==> config.mk <==
export PLATFORM = asap7
export DESIGN_NAME = mtx_host_if
export DESIGN_NICKNAME = d
export VERILOG_FILES = /design/src/rtl/mtx_host_if.sv
export SDC_FILE = /design/constraint.sdc
export NUM_CORES = 2
export LEC_CHECK = 0
export ABC_CLOCK_PERIOD_IN_PS = 620
export CAP_MARGIN = 30
export CORE_ASPECT_RATIO = 1.5
export CORE_MARGIN = 1
export CORE_UTILIZATION = 40
export CORNER = TC
export CTS_BUF_LIST = BUFx2_ASAP7_75t_R
export DETAILED_ROUTE_END_ITERATION = 10
export DONT_BUFFER_PORTS = 1
export GPL_TIMING_DRIVEN = 1
export PLACE_DENSITY = 0.55
export RECOVER_POWER = 25
export SLEW_MARGIN = 20
export SYNTH_ARGS = -nofsm -noshare
export SYNTH_HDL_FRONTEND = slang
export SYNTH_SLANG_ARGS = --single-unit
==> constraint.sdc <==
# times in ps, capacitances in fF
create_clock -name clk -period 620 [get_ports clk]
set_clock_uncertainty 5 [all_clocks]
set_input_delay 93 -clock clk [delete_from_list [all_inputs] [get_ports clk]]
set_output_delay 93 -clock clk [all_outputs]
set_load 1 [all_outputs]
==> src/rtl/mtx_host_if.sv <==
// Host endpoint: loads a 16-sample complex matrix, streams it as one valid-framed burst, captures the 16-beat result.
// Latency: start at T -> lead beat at T+1, samples T+2..T+17; done one cycle after the 16th result beat.
// No backpressure: the burst is unconditional; MTX_HOST_TIMEOUT_EN adds a result-gap watchdog driving err_timeout.
module mtx_host_if #(
    parameter int BIT_NUM      = 18,
    parameter int CHANNEL_SIZE = 16,
    parameter int LEAD_BEATS   = 1,
    parameter int TIMEOUT      = 64
) (
    input  logic                      clk,
    input  logic                      rst,
    input  logic                      load_we,
    input  logic [3:0]                load_addr,
    input  logic signed [BIT_NUM-1:0] load_r,
    input  logic signed [BIT_NUM-1:0] load_i,
    input  logic                      start,
    output logic                      busy,
    output logic                      tx_valid,
    output logic signed [BIT_NUM-1:0] tx_r,
    output logic signed [BIT_NUM-1:0] tx_i,
    input  logic                      rx_valid,
    input  logic signed [BIT_NUM-1:0] rx_r,
    input  logic signed [BIT_NUM-1:0] rx_i,
    input  logic [3:0]                rd_addr,
    output logic signed [BIT_NUM-1:0] rd_r,
    output logic signed [BIT_NUM-1:0] rd_i,
    output logic                      done,
    output logic                      err_timeout
);

    typedef enum logic [2:0] {IDLE, LEAD, SEND, WAIT, CAPT, FIN} state_t;

    state_t     state, state_nxt;
    logic [4:0] tx_cnt, tx_cnt_nxt;
    logic [4:0] rx_cnt, rx_cnt_nxt;
    logic       res_we;

    logic signed [BIT_NUM-1:0] mat_r [CHANNEL_SIZE];
    logic signed [BIT_NUM-1:0] mat_i [CHANNEL_SIZE];
    logic signed [BIT_NUM-1:0] res_r [CHANNEL_SIZE];
    logic signed [BIT_NUM-1:0] res_i [CHANNEL_SIZE];

`ifdef MTX_HOST_TIMEOUT_EN
    localparam int TO_W = $clog2(TIMEOUT + 1);
    logic [TO_W-1:0] idle_cnt, idle_nxt;
    logic            to_fire;
`endif

    always_comb begin
        state_nxt  = state;
        tx_cnt_nxt = tx_cnt;
        rx_cnt_nxt = rx_cnt;
        res_we     = 1'b0;
        case (state)
            IDLE: begin
                if (start) begin
                    state_nxt  = (LEAD_BEATS > 0) ? LEAD : SEND;
                    tx_cnt_nxt = '0;
                    rx_cnt_nxt = '0;
                end
            end
            // tx_cnt counts lead beats here, then sample indices in SEND
            LEAD: begin
                if (tx_cnt == 5'(LEAD_BEATS - 1)) begin
                    state_nxt  = SEND;
                    tx_cnt_nxt = '0;
                end else begin
                    tx_cnt_nxt = tx_cnt + 5'd1;
                end
            end
            SEND: begin
                if (tx_cnt == 5'(CHANNEL_SIZE - 1)) begin
                    state_nxt = WAIT;
                end else begin
                    tx_cnt_nxt = tx_cnt + 5'd1;
                end
            end
            WAIT, CAPT: begin
                if (rx_valid) begin
                    res_we     = 1'b1;
                    rx_cnt_nxt = rx_cnt + 5'd1;
                    state_nxt  = (rx_cnt == 5'(CHANNEL_SIZE - 1)) ? FIN : CAPT;
                end
            end
            FIN:     state_nxt = IDLE;
            default: state_nxt = IDLE;
        endcase

`ifdef MTX_HOST_TIMEOUT_EN
        idle_nxt = '0;
        to_fire  = 1'b0;
        if ((state == WAIT || state == CAPT) && !rx_valid) begin
            if (idle_cnt == TO_W'(TIMEOUT - 1)) begin
                to_fire   = 1'b1;
                state_nxt = IDLE;
            end else begin
                idle_nxt = idle_cnt + 1'b1;
            end
        end
`endif
    end

    // Outputs are registered from the next state so they line up with the state they describe.
    always_ff @(posedge clk) begin
        if (rst) begin
            state    <= IDLE;
            tx_cnt   <= '0;
            rx_cnt   <= '0;
            busy     <= 1'b0;
            tx_valid <= 1'b0;
            tx_r     <= '0;
            tx_i     <= '0;
            done     <= 1'b0;
            for (int k = 0; k < CHANNEL_SIZE; k++) begin
                mat_r[k] <= '0;
                mat_i[k] <= '0;
                res_r[k] <= '0;
                res_i[k] <= '0;
            end
        end else begin
            state    <= state_nxt;
            tx_cnt   <= tx_cnt_nxt;
            rx_cnt   <= rx_cnt_nxt;
            busy     <= (state_nxt != IDLE);
            tx_valid <= (state_nxt == LEAD) || (state_nxt == SEND);
            done     <= (state_nxt == FIN);
            if (state_nxt == SEND) begin
                tx_r <= mat_r[tx_cnt_nxt[3:0]];
                tx_i <= mat_i[tx_cnt_nxt[3:0]];
            end else begin
                tx_r <= '0;
                tx_i <= '0;
            end
            if (state == IDLE && load_we) begin
                mat_r[load_addr] <= load_r;
                mat_i[load_addr] <= load_i;
            end
            if (res_we) begin
                res_r[rx_cnt[3:0]] <= rx_r;
                res_i[rx_cnt[3:0]] <= rx_i;
            end
        end
    end

`ifdef MTX_HOST_TIMEOUT_EN
    always_ff @(posedge clk) begin
        if (rst) begin
            idle_cnt    <= '0;
            err_timeout <= 1'b0;
        end else begin
            idle_cnt <= idle_nxt;
            if (state == IDLE && start) begin
                err_timeout <= 1'b0;
            end else if (to_fire) begin
                err_timeout <= 1'b1;
            end
        end
    end
`else
    assign err_timeout = 1'b0;
`endif

    assign rd_r = res_r[rd_addr];
    assign rd_i = res_i[rd_addr];

endmodule

==> summary.txt <==
Outcome
  • Outcome: complete, but fails checks
  • Failing checks: max-slew violations, negative setup slack

Timing
  • Hold Violations, Final: 0
  • Setup ws final: -22.86 ps
  • Peak Freq: 1556 MHz
  • Hold_ws: 25.96 ps
  • Fin. max-slew vios: 69
  • Period utilization: 103.7%
  • Final setup vio count: 38
  • RSZ-0062 raised after global routing: false
  • Least-Margin Pin Slew: 336.8 ps
  • Relative slew margins: -5.242%
  • Final min period: 642.9 ps

Clock network
  • Clk buf depth: 4
  • CTS H-tree depth: 4
  • Root Buffer: BUFx2
  • CTS tree: built
  • Clock Latency Late Sink: 157 ps
  • Clock Sinks: 1204
  • Inserted Clock Buffers: 212
  • Reg clk slew, reported paths: 24 ps

Worst setup path
  • Data required, critical path: 522 ps
  • Cells along the critical path: BUFx24, BUFx24, INVx2, BUFx6f, BUFx6f, OA211x2, AO21x1, OA21x2, AO21x1
  • Crit path arrival time: 545 ps
  • Worst setup EP type: primary output
  • Startpoint type of the worst setup path: input pin
  • CP max stage delay: 63 ps
  • WS Path Type: input pin to primary output
  • CP max FO: 108
  • Crit-path slowest cell: BUFx24

Power and ir drop
  • Switching power: 1.240 mW
  • Pwr Total: 4.390 mW
  • Part of the power in the clock network: 30.4%
  • Sequential share of power: 53.5%
  • Maximum VDD drop: 0.002000 V
  • Gate power share: 16.0%
  • Power Density: 4924 nW/um^2
  • P_leak: 932.0 nW
  • Switching Fraction: 28.25%
  • Pint: 3.149 mW

Place
  • IO buf count: 0
  • GPL Wtd Cong: 0.5522
  • HPWL Detailed: 13340 um
  • Post-Place Worst Slack: 5.661 ps
  • Placed Cells: 6410

Global routing
  • Vias in the first global route: 53508
  • GRT Util Overall: 11.78%
  • Grt total ovfl: 0
  • First-pass GRT wire length: 33680 um
  • Largest net degree at the start of global routing: 219

Synthesis
  • Syn avg cell area: 0.1304 sq um
  • Register bit total from synthesis: 1204
  • Synthesized-area fraction occupied by adder cells: 0%
  • Syn Inst Count: 6463
  • Post-synthesis sequential area ratio: 41.65%
  • Main combinational cell family by area after synthesis: compound AO/OA/AOI/OAI gates
  • Xor/xnor share of the synthesized area: 0.07611%
  • Yosys cell types: 36
  • Cell Area, Synth: 842.9 sq um
  • Compound-Gate Fraction of Synth Area: 38.52%
  • Post-Syn Nets: 6548
  • Synth warnings: 1
  • Simple-gate share of the synthesized area: 10.51%

Layout
  • Proportion of layout cells with a drive suffix above 1: 35.95%
  • # nets final: 6705
  • Ant diodes: 0
  • Final Instance Count excl. Fillers: 7250
  • Area Growth Syn to Fin: 5.772%

Die
  • Top Ports: 161
  • Total core area: 2092 sq um
  • Die Ht: 58.22 um
  • Die Wd: 39.48 um
  • Die area: 2299 sq um
  • Initial Util: 40.30%
  • Num rows: 207

Drt
  • DRT Pass-1 Iters: 7
  • ANT nets after route: 0
  • DRC errors left: 0
  • Detailed-route via count: 62001
  • Initial DRC count: 1344
  • Drt wl/cell: 3.292 um
  • Vias per inst: 8.552
  • Drt total wl: 23870 um

Job
  • Max Cap Viol: 0

Min path
  • Hold Path Class: input pin to register
[worst paths after layout]
kind	start	endpoint	slack, ps	cells after the start
worst max-delay path	rd_addr[0]	rd_r[1]	-23	9
worst min-delay path	rx_valid	rx_cnt[0]	26	5
worst max register to register	tx_cnt[0]	tx_r[4]	15	8
worst min register to register	rx_cnt[4]	done	54	1
[state kept, by name (all words and copies together) (netlist names)]
register / count
mat_r: 288
tx_r: 18
state: 3
mat_i: 288
busy: 1
tx_cnt: 5
res_i: 288
tx_i: 18
rx_cnt: 5
done: 1
res_r: 288
tx_valid: 1
[power groups by stage]
stage	registers (mW)	clock network, mW	logic, mW
global placement	2.45	0	0.589
detailed placement	2.45	0	0.590
CTS	2.35	1.35	0.675
global route	2.35	1.44	0.730
floorplan	2.44	0	0.571
finish	2.35	1.34	0.705
[layout by cell type (no fill, tap or decap), drive strengths merged, types with 3 or more instances in the layout]
master  count
INV       527
OAI21     864
NOR2       14
OAI22      38
OR4         5
OA211     255
XNOR2       3
AO222      72
AO221       4
BUF       971
OA21     1015
OR2        39
AND3      335
AO21      618
OR3       302
AO32      145
DFFHQN   1204
NAND2     283
AND2       24
[final cells by class]
class / instances / area, sq um
Tie cell: 1 / 0.04374
Inverter: 496 / 21.78
Fill cell: 10259 / 1200
Tap cell: 518 / 15.10
Sequential cell: 1204 / 351.1
Clock inverter: 31 / 1.954
Multi-Input combinational cell: 4029 / 414.0
Timing Repair Buffer: 676 / 66.11
Clock buffer: 295 / 21.51
[stage by stage]
stage	instance area, sq um	TNS [ps]	util, %
floorplan	842.9	0	-
global placement	822.9	0	39.34
detailed placement	824.2	0	39.41
CTS	880.3	0	42.09
global route	891.6	0	42.63
finish	891.6	-485.6	42.63
[cell families after synthesis]
kind of cell / Yosys count
flip-flops: 1204
AO/OA/AOI/OAI: 3017
AND/OR/NAND/NOR: 1008
buffers and inverters: 1229
XOR/XNOR: 4
other: 1
[cells in the mapped netlist, drive strengths merged]
| master | count | area, sq um |
|---|---|---|
| AND2 | 24 | 2.216 |
| AND3 | 335 | 29.31 |
| AND4 | 1 | 0.1021 |
| AND5 | 2 | 0.2333 |
| AO21 | 618 | 54.06 |
| AO22 | 2 | 0.2624 |
| AO221 | 4 | 0.5832 |
| AO222 | 72 | 12.60 |
| AO32 | 145 | 16.91 |
| AOI21 | 1 | 0.1166 |
| AOI211 | 1 | 0.1750 |
| BUF | 733 | 56.10 |
| DFFHQN | 1204 | 351.1 |
| INV | 496 | 21.70 |
| NAND2 | 283 | 24.82 |
| NOR2 | 14 | 1.225 |
| NOR3 | 1 | 0.1604 |
| OA21 | 1015 | 103.6 |
| OA211 | 255 | 29.74 |
| OA22 | 1 | 0.1458 |
| OA31 | 1 | 0.2187 |
| OAI21 | 864 | 100.8 |
| OAI22 | 38 | 5.540 |
| OR2 | 39 | 3.412 |
| OR3 | 302 | 26.42 |
| OR4 | 5 | 0.5103 |
| OR5 | 2 | 0.2333 |
| TIELO | 1 | 0.04374 |
| XNOR2 | 3 | 0.4811 |
| XOR2 | 1 | 0.1604 |
[per-layer routing]
| layer | GRT usage (%) | vias to the layer above | routed length [um] |
|---|---|---|---|
| M1 | - | 23073 | - |
| M2 | 24.38 | 35404 | 8295 |
| M3 | 27.83 | 3077 | 13250 |
| M4 | 2.132 | 447 | 1782 |
| M5 | 2.034 | 0 | 538 |
| M6 | 0 | 0 | 0 |
| M7 | 0 | - | 0 |
[critical path: cells and delay by family]
family | cells | cell delay, ps
buffers and inverters | 5 | 197
AO/OA/AOI/OAI | 4 | 120
[repair_timing]
item	CTS	global route
hold buffers	446	28
endpoints found under the setup margin	0	667
setup buffers	0	13
hold endpoints to repair	1167	196
Power figures use the tool's default switching activity.
